[config.mk]
export PLATFORM = ihp-sg13g2
export DESIGN_NAME = wr_recovery_ctrl
export DESIGN_NICKNAME = d
export VERILOG_FILES = /design/src/rtl/wr_recovery_pkg.sv /design/src/rtl/wr_recovery_timer.sv /design/src/rtl/wr_recovery_ctrl.sv
export SDC_FILE = /design/constraint.sdc
export NUM_CORES = 1
export LEC_CHECK = 0
export BUFFER_PORTS_ARGS = -buffer_cell sg13g2_buf_2
export CAP_MARGIN = 20
export CORE_MARGIN = 22
export CORE_UTILIZATION = 54
export CTS_CLUSTER_DIAMETER = 150
export DETAILED_ROUTE_END_ITERATION = 10
export GPL_TIMING_DRIVEN = 0
export PLACE_DENSITY = 0.91
export SYNTH_ARGS = -nofsm -noshare
export SYNTH_HDL_FRONTEND = slang
export SYNTH_SLANG_ARGS = --single-unit
export TNS_END_PERCENT = 20
[constraint.sdc]
create_clock -name clk_i -period 1.3 [get_ports clk_i]
set_input_delay 0.13 -clock clk_i [delete_from_list [all_inputs] [get_ports clk_i]]
set_output_delay 0.13 -clock clk_i [all_outputs]
set_load 0.05 [all_outputs]
[src/rtl/wr_recovery_pkg.sv]
// Shared types for the write-path recovery controller.
// The state encoding is also the debug value on state_o.
package wr_recovery_pkg;

    localparam int unsigned StateW = 2;

    typedef enum logic [StateW-1:0] {
        IDLE     = 2'd0,
        DRAIN    = 2'd1,
        SLV_RST  = 2'd2,
        WAIT_CLR = 2'd3
    } recovery_state_e;

    function automatic logic [StateW-1:0] state_code(
        input recovery_state_e s
    );
        return s;
    endfunction

endpackage

[src/rtl/wr_recovery_timer.sv]
// Loadable up-counter that holds at its terminal count.
// tc_o flags that the terminal value has been reached.
module wr_recovery_timer #(
    parameter int unsigned Terminal = 1
) (
    input  logic clk_i,
    input  logic rst_ni,
    input  logic load_i,
    input  logic en_i,
    output logic tc_o
);

    localparam int unsigned W =
        (Terminal < 1) ? 1 : $clog2(Terminal + 1);
    localparam logic [W-1:0] Tc = W'(Terminal);

    logic [W-1:0] cnt_q;
    logic [W-1:0] cnt_d;

    always_comb begin
        cnt_d = cnt_q;
        if (load_i) begin
            cnt_d = '0;
        end else if (en_i && (cnt_q != Tc)) begin
            cnt_d = cnt_q + W'(1);
        end
    end

    always_ff @(posedge clk_i or negedge rst_ni) begin
        if (!rst_ni) begin
            cnt_q <= '0;
        end else begin
            cnt_q <= cnt_d;
        end
    end

    assign tc_o = (cnt_q == Tc);

endmodule

[src/rtl/wr_recovery_ctrl.sv]
// Write-path fault recovery sequencer: isolate, drain,
// reset the slave, then hold until software clears the IRQ.
module wr_recovery_ctrl
    import wr_recovery_pkg::*;
#(
    parameter int unsigned DrainCycles   = 64,
    parameter int unsigned CntWidth      = 8,
    parameter int unsigned RstAckTimeout = 256
) (
    input  logic                clk_i,
    input  logic                rst_ni,
    input  logic                reset_req_i,
    input  logic                timeout_i,
    input  logic                w_inflight_i,
    input  logic                slv_rst_ack_i,
    input  logic                irq_clear_i,
    output logic                block_aw_o,
    output logic                block_w_o,
    output logic                slv_rst_req_o,
    output logic                irq_o,
    output logic                cause_timeout_o,
    output logic                overrun_o,
    output logic                ack_timeout_o,
    output logic [CntWidth-1:0] recovery_cnt_o,
    output logic                busy_o,
    output logic [1:0]          state_o
);

    if (DrainCycles < 1) begin : g_bad_drain
        $error("DrainCycles must be >= 1");
    end
    if (RstAckTimeout < 1) begin : g_bad_ack
        $error("RstAckTimeout must be >= 1");
    end
    if (CntWidth < 1) begin : g_bad_cnt
        $error("CntWidth must be >= 1");
    end

    recovery_state_e state_q, state_d;

    logic drain_tc;
    logic ack_tc;

    logic baw_q, baw_d;
    logic bw_q, bw_d;
    logic srr_q, srr_d;
    logic irq_q, irq_d;
    logic busy_q, busy_d;
    logic cause_q, cause_d;
    logic ovr_q, ovr_d;
    logic ackto_q, ackto_d;
    logic [CntWidth-1:0] cnt_q, cnt_d;

    wr_recovery_timer #(
        .Terminal (DrainCycles - 1)
    ) u_drain_tmr (
        .clk_i  (clk_i),
        .rst_ni (rst_ni),
        .load_i (state_q != DRAIN),
        .en_i   (state_q == DRAIN),
        .tc_o   (drain_tc)
    );

    wr_recovery_timer #(
        .Terminal (RstAckTimeout - 1)
    ) u_ack_tmr (
        .clk_i  (clk_i),
        .rst_ni (rst_ni),
        .load_i (state_q != SLV_RST),
        .en_i   (state_q == SLV_RST),
        .tc_o   (ack_tc)
    );

    always_ff @(posedge clk_i or negedge rst_ni) begin
        if (!rst_ni) begin
            state_q <= IDLE;
            baw_q   <= 1'b0;
            bw_q    <= 1'b0;
            srr_q   <= 1'b0;
            irq_q   <= 1'b0;
            busy_q  <= 1'b0;
            cause_q <= 1'b0;
            ovr_q   <= 1'b0;
            ackto_q <= 1'b0;
            cnt_q   <= '0;
        end else begin
            state_q <= state_d;
            baw_q   <= baw_d;
            bw_q    <= bw_d;
            srr_q   <= srr_d;
            irq_q   <= irq_d;
            busy_q  <= busy_d;
            cause_q <= cause_d;
            ovr_q   <= ovr_d;
            ackto_q <= ackto_d;
            cnt_q   <= cnt_d;
        end
    end

    always_comb begin
        state_d = state_q;
        unique case (state_q)
            IDLE: begin
                if (reset_req_i) state_d = DRAIN;
            end
            DRAIN: begin
                if (!w_inflight_i || drain_tc) begin
                    state_d = SLV_RST;
                end
            end
            SLV_RST: begin
                if (slv_rst_ack_i || ack_tc) begin
                    state_d = WAIT_CLR;
                end
            end
            WAIT_CLR: begin
                if (irq_clear_i) state_d = IDLE;
            end
            default: state_d = IDLE;
        endcase
    end

    // Outputs are registered from the next state so they
    // switch on the same edge as the state itself.
    always_comb begin
        baw_d   = (state_d != IDLE);
        busy_d  = (state_d != IDLE);
        bw_d    = (state_d == SLV_RST) ||
                  (state_d == WAIT_CLR);
        srr_d   = (state_d == SLV_RST);
        irq_d   = (state_d == WAIT_CLR);
        cause_d = cause_q;
        cnt_d   = cnt_q;
        ovr_d   = ovr_q;
        ackto_d = ackto_q;

        if ((state_q == IDLE) && reset_req_i) begin
            cause_d = timeout_i;
            if (!(&cnt_q)) cnt_d = cnt_q + CntWidth'(1);
        end
        if ((state_q == SLV_RST) && !slv_rst_ack_i
            && ack_tc) begin
            ackto_d = 1'b1;
        end
        if ((state_q == WAIT_CLR) && irq_clear_i) begin
            ovr_d   = 1'b0;
            ackto_d = 1'b0;
        end
        // A late fault is recorded even when it races the clear.
        if ((state_q != IDLE) && reset_req_i) begin
            ovr_d = 1'b1;
        end
    end

    assign block_aw_o      = baw_q;
    assign block_w_o       = bw_q;
    assign slv_rst_req_o   = srr_q;
    assign irq_o           = irq_q;
    assign busy_o          = busy_q;
    assign cause_timeout_o = cause_q;
    assign overrun_o       = ovr_q;
    assign ack_timeout_o   = ackto_q;
    assign recovery_cnt_o  = cnt_q;
    assign state_o         = state_code(state_q);

endmodule

### After elaboration in Yosys (flattened, before gate mapping)

Cells that the tools add are included.

* register bits after elaboration: 31
* input bits: 7
* output and inout port bits: 18
* logic and storage cells: 60

* $add $sub $neg: 3
* equal/unequal tests: 11
* multiplexer cells: 13
* bitwise gates (word level): 1
* reduce and logical (&&, ||, !) cells: 21

Operators by type and width (number)
* 8-bit by 1-bit adder with 8-bit output (second input constant): 2
* 8-bit two-way mux: 2
* 6-bit two-way mux: 2
* 2-bit nonzero test: 6
* 2-bit == test (second input constant): 4
* 8-bit == test (second input constant): 1
* 2-bit two-way mux: 4
* 8-bit != test (second input constant): 1
* 2-bit one-hot mux with 4 select lines: 1
* 8-bit AND reduction: 1
* 1-bit logical AND: 7
* 6-bit by 1-bit adder with 6-bit output (second input constant): 1
* 6-bit == test (second input constant): 1
* 6-bit != test (second input constant): 1
* 1-bit two-way mux: 4
* 1-bit logical OR: 3
* 2-bit by 1-bit == test with 1-bit output (second input constant): 1
* 1-bit logical NOT: 2
* 2-bit logical NOT: 1
* 2-bit by 1-bit != test with 1-bit output (second input constant): 1
* 2-bit != test (second input constant): 1
* 2-bit AND reduction: 1
* 1-bit NOT: 1

### Longest topological paths before layout

Gate-level depths: netlist (run 1).

* word-level depth: 6
* depth in mapped cells: 5
* gate-level depth less buffers: 4

### Cells and area by module

A second synthesis (run 1) with hierarchy kept.

* cells, all modules: 152
* area, all modules: 2647.2 µm²

Modules (own cells, without submodules)
* wr_recovery_ctrl: times used 1, cells each 75, area each 1351.7 µm², seq. area each 783.8 µm²
* wr_recovery_timer at u_ack_tmr: times used 1, cells each 46, area each 762.0 µm², seq. area each 391.9 µm²
* wr_recovery_timer at u_drain_tmr: times used 1, cells each 31, area each 533.4 µm², seq. area each 293.9 µm²

### Worst setup path after synthesis (run 1)

Ideal clock, no wire load.

* kind: register to output
* from: reg block_w_o (netlist name)
* to: out state_o[1]
* arrival: 628 ps
* setup slack: 542 ps
* cell stages (with the launch flop): 2
* cell sequence: dfrbpq_1 > buf_1

RTL lines
* to (decl): RTL line wr_recovery_ctrl.sv:26 `output logic [1:0] state_o`

==> results.txt, run 1 <==
----------------------------------------------------
[Placement]
  Post-Place Cells ... 166
  Final weighted congestion in routability-driven placement ... 0.511
  Instance area at placement ... 2730 sq um
  Detailed placement HPWL ... 3.33 mm
  Number of buffers added on ports ... 24

[Critical path]
  Type of element capturing the critical path ... flop
  Top cell family by delay on the critical path ... simple AND/OR/NAND/NOR gates
  Slowest stage cell on the critical path ... sg13g2_and4_1
  Startpoint-to-endpoint class of the critical path ... flop to flop
  Cells along the critical path ... buf_4 -> buf_1 -> nor2_2 -> and4_1 -> nand3_1 -> mux2_1
  Sum of buffers and inverters on the critical path ... 2
  Maximum net fanout on the critical path ... 8
  Worst path required time ... 1.42 ns
  Setup crit start kind ... flop
  Largest incremental delay on the critical path ... 0.23 ns
  Arrival time reported for the critical path endpoint ... 1.32 ns

[Synth]
  Register bit total from synthesis ... 30
  Post-synthesis sequential area ratio ... 59.6%
  Number of unique standard cell types used by synthesis ... 26
  Post-synthesis compound-gate area fraction ... 11.5%
  Number of cells produced by synthesis ... 135
  Total nets after synthesis ... 142
  Multiplexer share of the synthesized area ... 2.21%
  Synthesized-area fraction occupied by and/or/nand/nor cells ... 22.0%
  Largest cells by area after synthesis ... sg13g2_dfrbpq_1 (60%), sg13g2_a21oi_1 (7.0%), sg13g2_nand3_1 (2.9%)
  Average instance area after synthesis ... 18.3 sq um
  Netlist area before placement ... 2470 sq um
  Portion of synthesized cell area occupied by the leading cell type ... 59.6%
  Cell type with the highest aggregate area in the netlist ... sg13g2_dfrbpq_1
  Largest family of logic cells by synthesized area ... simple AND/OR/NAND/NOR gates
  Xor and xnor area share after synthesis ... 1.77%
  Total of warnings raised by yosys ... 1

[Detailed routing]
  Routed via count divided by cell count ... 6.16
  First-pass DRT Iterations ... 4
  Vias after detailed routing ... 1090
  Iteration-0 DRC Markers ... 56
  DRC errors left ... 0
  Post-DR wirelength/cell ... 24.0 um
  Post-route antenna net violation count ... 0
  Total routed wirelength ... 4.25 mm

[Clock network]
  Setup repair bufs after CTS ... 0
  Maximum clock insertion buffer count ... 2
  CTS Hold Bufs ... 0
  Cell at the root of the clock tree ... sg13g2_buf_2
  Cells resized by post-CTS repair ... 0
  Insertion delay to the later sink of the worst-skew pair ... 0.24 ns
  Depth of the CTS H-tree ... 3
  Number of CTS-inserted buffers ... 9
  TritonCTS clock tree ... done
  Clock-pin transition on the worst setup and hold timing paths ... 0.05 ns
  Total clock sinks ... 30

[Final layout]
  Share of cells above drive strength 1 ... 20.3%
  Area growth from synthesis to layout ... 14.6%
  Post-route non-filler standard cell count ... 177
  Leading cell types in the layout, fill and taps excluded ... sg13g2_buf_2 (33), sg13g2_dfrbpq_1 (30), sg13g2_a21oi_1 (19)
  Post-route cell area ... 2830 sq um
  Most common library cell in the layout ignoring fill and taps ... sg13g2_buf_2
  Number of diodes added for antenna fixing ... 0
  Final net count ... 184

[Floorplanning]
  Initial core utilization ... 57.1%
  Die height ... 112 um
  Area of the placeable core ... 4320 sq um
  I/O Pins ... 25
  Die outline area ... 12400 sq um
  Number of well-tap cells placed ... 0
  Die X ... 112 um
  Cell Rows ... 17

[STA]
  Slew Limit Fails ... 0
  Number of hold violations in the final report ... 0
  Number of setup violations in the final report ... 0
  Final cycle utilization of the critical path ... 93.0%
  Measured slew at the worst slew-check pin ... 0.249 ns
  Maximum clock rate ... 827 MHz
  Setup TNS ... 0 ns
  Setup repair after global routing missed its margin ... false
  Shortest clock period the worst path allows after layout ... 1.21 ns
  Max-fanout violation count ... 0
  Clock skew ... 0.00729 ns
  Max-slew headroom ... 90.1%
  Worst hold margin ... 0.0981 ns

[GRT]
  Global-route wire length before repair ... 6.79 mm
  Number of global-route vias before repair ... 1103
  Number of antenna violations at the first check in global routing ... 0
  Pin count of the biggest net entering global routing ... 9
  Aggregate global routing overflow ... 0
  Total global routing track utilization ... 5.14%

[Power and ir drop]
  Pwr dens ... 1040 nW/um^2
  PnR Total Power ... 2.94 mW
  Static Leakage ... 106 nW
  Peak supply drop ... 6.36 mV

[Job]
  Number of maximum-capacitance constraint violations ... 0

[Run status]
  Run status ... complete, no violations

[Min path]
  Worst Hold Class ... input port to flop

----------------------------------------------------
==> power breakdown <==
part           total, mW  internal [mW]  switching [mW]
Combinational      0.925          0.296           0.629
Clock              0.337          0.140           0.198
Sequential          1.68           1.56           0.119
Total               2.94           2.00           0.946
==> cell type report <==
class | instances | area [sq um]
buffer | 3 | 29.0
clock buffer | 9 | 81.6
clock inverter | 2 | 10.9
fill | 220 | 1490
inverter | 8 | 43.5
multi-input combinational | 94 | 924
sequential | 30 | 1470
timing repair buffer | 31 | 269
==> Yosys cell counts <==
master,count
sg13g2_nand3b_1,2
sg13g2_nor3_1,4
sg13g2_a22oi_1,2
sg13g2_and4_2,1
sg13g2_o21ai_1,7
sg13g2_xnor2_1,2
sg13g2_nor2b_1,2
sg13g2_and3_1,2
sg13g2_and2_1,7
sg13g2_a21o_1,2
sg13g2_nor4_1,1
sg13g2_nand2_1,9
sg13g2_or2_1,3
sg13g2_nand2b_1,2
sg13g2_and4_1,3
sg13g2_mux2_1,3
sg13g2_nand4_1,4
sg13g2_xor2_1,1
sg13g2_nor2_1,9
sg13g2_nor2_2,1
sg13g2_buf_4,1
sg13g2_nand3_1,8
sg13g2_inv_1,8
sg13g2_buf_1,2
sg13g2_dfrbpq_1,30
sg13g2_a21oi_1,19
==> path summary, 6_finish.rpt <==
check	start	endpoint	slack, ns	depth (start not counted)
worst max-delay path	state_o[0]	recovery_cnt_o[6]	0.09	6
worst min-delay path	timeout_i	cause_timeout_o	0.1	2
worst max register to register	state_o[0]	recovery_cnt_o[6]	0.09	6
worst min register to register	recovery_cnt_o[5]	recovery_cnt_o[5]	0.32	1
max in group asynchronous	rst_ni	u_ack_tmr.cnt_q[1]	0.69	3
min in group asynchronous	rst_ni	recovery_cnt_o[3]	0.30	2
==> per-layer routing <==
metal	global-route usage, %	wire, um
Metal2	13.9	2290
Metal3	7.41	1800
Metal4	0.117	150
Metal5	0	0
==> cell families after synthesis <==
logic type / Yosys count
buffers and inverters: 11
and+or+nand+nor: 58
muxes: 3
AOI/OAI and AO/OA: 30
xor gates and xnor gates: 3
DFF: 30
==> worst register-to-register path, stage by stage (launching register included) <==
cell and delay (ns):
sg13g2_dfrbpq_1 0.19, sg13g2_buf_4 0.08, sg13g2_buf_1 0.13, sg13g2_nor2_2 0.15, sg13g2_and4_1 0.23, sg13g2_nand3_1 0.15, sg13g2_mux2_1 0.16
==> through the flow <==
| stage | setup WS, ns | utilization [%] |
|---|---|---|
| after detailed placement | 0.139 | 63.3 |
| after floorplan | 0.200 | - |
| after global routing | 0.0159 | 65.5 |
| after global placement | 0.208 | 62.1 |
| final | 0.0913 | 65.5 |
| after CTS | 0.116 | 65.5 |
Power figures use the tool's default switching activity.
==> run 2, diff against run 1 <==
--- a/config.mk
+++ b/config.mk
@@ -12,7 +12,8 @@
 export CTS_CLUSTER_DIAMETER = 150
 export DETAILED_ROUTE_END_ITERATION = 10
 export GPL_TIMING_DRIVEN = 0
-export PLACE_DENSITY = 0.91
+export PLACE_DENSITY = 0.84
+export SLEW_MARGIN = 0
 export SYNTH_ARGS = -nofsm -noshare
 export SYNTH_HDL_FRONTEND = slang
 export SYNTH_SLANG_ARGS = --single-unit
==> run 2 against run 1 <==
Highest routed layer unchanged. Via count up 1.4%. Largest power group unchanged. Non-clock buffer count unchanged. Maximum frequency rose by 0.84%. Critical endpoint is now state_o[0]. Hold slack worse by 0.0024 ns.
==> results.txt, run 2 (synthesis gave the netlist of run 1 again) <==
----------------------------------------------------
[STA]
  Max-slew headroom ... 87.4% (was 90.1%)
  Worst hold margin ... 0.0956 ns (was 0.0981 ns)
  Shortest clock period the worst path allows after layout ... 1.20 ns (was 1.21 ns)
  Measured slew at the worst slew-check pin ... 0.316 ns (was 0.249 ns)
  Number of hold violations in the final report ... 0 (unchanged)
  Maximum clock rate ... 834 MHz (was 827 MHz)
  Clock skew ... 0.00371 ns (was 0.00729 ns)
  Setup repair after global routing missed its margin ... false (unchanged)
  Max-fanout violation count ... 0 (unchanged)
  Setup TNS ... 0 ns (unchanged)
  Number of setup violations in the final report ... 0 (unchanged)
  Slew Limit Fails ... 0 (unchanged)
  Final cycle utilization of the critical path ... 92.2% (was 93.0%)

[Clock network]
  TritonCTS clock tree ... done (unchanged)
  Number of CTS-inserted buffers ... 9 (unchanged)
  Depth of the CTS H-tree ... 3 (unchanged)
  Total clock sinks ... 30 (unchanged)
  Cells resized by post-CTS repair ... 0 (unchanged)
  Cell at the root of the clock tree ... sg13g2_buf_2 (unchanged)
  Insertion delay to the later sink of the worst-skew pair ... 0.23 ns (was 0.24 ns)
  Clock-pin transition on the worst setup and hold timing paths ... 0.05 ns (about the same)
  Setup repair bufs after CTS ... 0 (unchanged)
  CTS Hold Bufs ... 0 (unchanged)
  Maximum clock insertion buffer count ... 2 (unchanged)

[Floorplanning]
  Die outline area ... 12400 sq um (unchanged)
  Area of the placeable core ... 4320 sq um (unchanged)
  Initial core utilization ... 57.1% (unchanged)
  Die X ... 112 um (unchanged)
  Die height ... 112 um (unchanged)
  I/O Pins ... 25 (unchanged)
  Cell Rows ... 17 (unchanged)
  Number of well-tap cells placed ... 0 (unchanged)

[Critical path]
  Maximum net fanout on the critical path ... 7 (was 8)
  Type of element capturing the critical path ... flop (unchanged)
  Arrival time reported for the critical path endpoint ... 1.31 ns (was 1.32 ns)
  Endpoint of the worst setup timing path ... state_o[0] (was recovery_cnt_o[6])
  Worst R2R Start ... u_ack_tmr.cnt_q[0] (was state_o[0])
  Worst path required time ... 1.41 ns (was 1.42 ns)
  Worst reg2reg endpoint ... state_o[0] (was recovery_cnt_o[6])
  Setup crit start kind ... flop (unchanged)
  Length in cells of the worst reg-to-reg path ... 4 (was 6)
  Startpoint-to-endpoint class of the critical path ... flop to flop (unchanged)
  Crit. Startpoint ... u_ack_tmr.cnt_q[0] (was state_o[0])
  Slack of the worst reg-to-reg path ... 0.10 ns (was 0.09 ns)

[GRT]
  Number of global-route vias before repair ... 1144 (was 1103)
  Aggregate global routing overflow ... 0 (unchanged)
  Global-route wire length before repair ... 6.96 mm (was 6.79 mm)
  Number of antenna violations at the first check in global routing ... 0 (unchanged)
  Pin count of the biggest net entering global routing ... 9 (unchanged)
  Total global routing track utilization ... 5.24% (was 5.14%)

[Power and ir drop]
  Peak supply drop ... 5.98 mV (was 6.36 mV)
  Pwr dens ... 1040 nW/um^2 (about the same)
  Logic pwr share ... 31.5% (was 31.4%)
  Internal Power ... 2.00 mW (about the same)
  Clk network pwr share ... 11.5% (about the same)
  Seq pwr share ... 57.0% (was 57.1%)
  Switching share of power ... 32.3% (was 32.1%)
  Static Leakage ... 106 nW (unchanged)
  Switching power total ... 0.951 mW (was 0.946 mW)

[Detailed routing]
  DRC errors left ... 0 (unchanged)
  Post-DR wirelength/cell ... 24.6 um (was 24.0 um)
  Total routed wirelength ... 4.35 mm (was 4.25 mm)
  Post-route Metal2 wirelength ... 2.42 mm (was 2.29 mm)
  Metal4 WL post-DR ... 169 um (was 150 um)
  Iteration-0 DRC Markers ... 84 (was 56)
  Post-route antenna net violation count ... 0 (unchanged)
  First-pass DRT Iterations ... 4 (unchanged)
  Routed via count divided by cell count ... 6.24 (was 6.16)
  Wire length on Metal3 ... 1.76 mm (was 1.80 mm)
  Vias after detailed routing ... 1105 (was 1090)

[Final layout]
  Number of diodes added for antenna fixing ... 0 (unchanged)
  Most common library cell in the layout ignoring fill and taps ... sg13g2_buf_2 (unchanged)
  Share of cells above drive strength 1 ... 20.3% (unchanged)
  Final net count ... 184 (unchanged)
  Area growth from synthesis to layout ... 14.6% (unchanged)
  Leading cell types in the layout, fill and taps excluded ... sg13g2_buf_2 (33), sg13g2_dfrbpq_1 (30), sg13g2_a21oi_1 (19) (unchanged)

[Run status]
  Run status ... complete, no violations (unchanged)

[Placement]
  Number of buffers added on ports ... 24 (unchanged)
  Detailed placement HPWL ... 3.43 mm (was 3.33 mm)
  Final weighted congestion in routability-driven placement ... 0.508 (was 0.511)

[Min path]
  Worst Hold Class ... input port to flop (unchanged)

[Job]
  Number of maximum-capacitance constraint violations ... 0 (unchanged)

----------------------------------------------------
-- run 2: worst min path at each step --
stage	startpoint	end	slack, ns	depth (start not counted)
global placement	u_drain_tmr.cnt_q[5]	u_drain_tmr.cnt_q[5]	0.28	2
floorplan	rst_ni	ack_timeout_o	0.23	0
global route	timeout_i	cause_timeout_o	0.06	2
CTS	timeout_i	cause_timeout_o	0.09	2
finish	timeout_i	cause_timeout_o	0.1	2
detailed placement	u_drain_tmr.cnt_q[5]	u_drain_tmr.cnt_q[5]	0.29	2
-- run 2: worst max-delay path: stages (launching register included) --
cell	delay, ns
sg13g2_dfrbpq_1	0.25
sg13g2_and4_2	0.25
sg13g2_nand4_1	0.31
sg13g2_a21oi_1	0.18
sg13g2_nand3b_1	0.10
-- run 2: power groups by stage --
stage / clock, mW / sequential [mW] / combinational [mW]
6_report: 0.338 / 1.68 / 0.928
3_5_place_dp: 0 / 1.70 / 0.940
4_1_cts: 0.343 / 1.68 / 0.943
3_3_place_gp: 0 / 1.70 / 0.885
5_1_grt: 0.389 / 1.70 / 1.00
2_1_floorplan: 0 / 1.98 / 0.343
-- run 2: final cells by class --
| class | instances | area [sq um] |
|---|---|---|
| inverters | 8 | 43.5 |
| fillers | 224 | 1490 |
| clock buffers | 9 | 81.6 |
| plain buffers | 3 | 29.0 |
| clock inverters | 2 | 10.9 |
| flip-flops and latches | 30 | 1470 |
| repair buffers | 31 | 269 |
| multi-input cells | 94 | 924 |
-- run 2: routing by layer --
layer	part of all wire, %	global-route usage, %
Metal2	56	14.4
Metal3	41	7.38
Metal4	3.9	0.155
Metal5	0	0
-- run 2: per-stage QoR --
stage	cells	worst slack (ns)	power, mW	cell area (sq um)	utilization (%)
final	177	0.101	2.95	2830	65.5
after global routing	177	0.0200	3.09	2830	65.5
after CTS	177	0.104	2.97	2830	65.5
after detailed placement	166	0.123	2.64	2730	63.3
after global placement	159	0.203	2.58	2680	62.1
after floorplan	135	0.200	2.33	2470	-
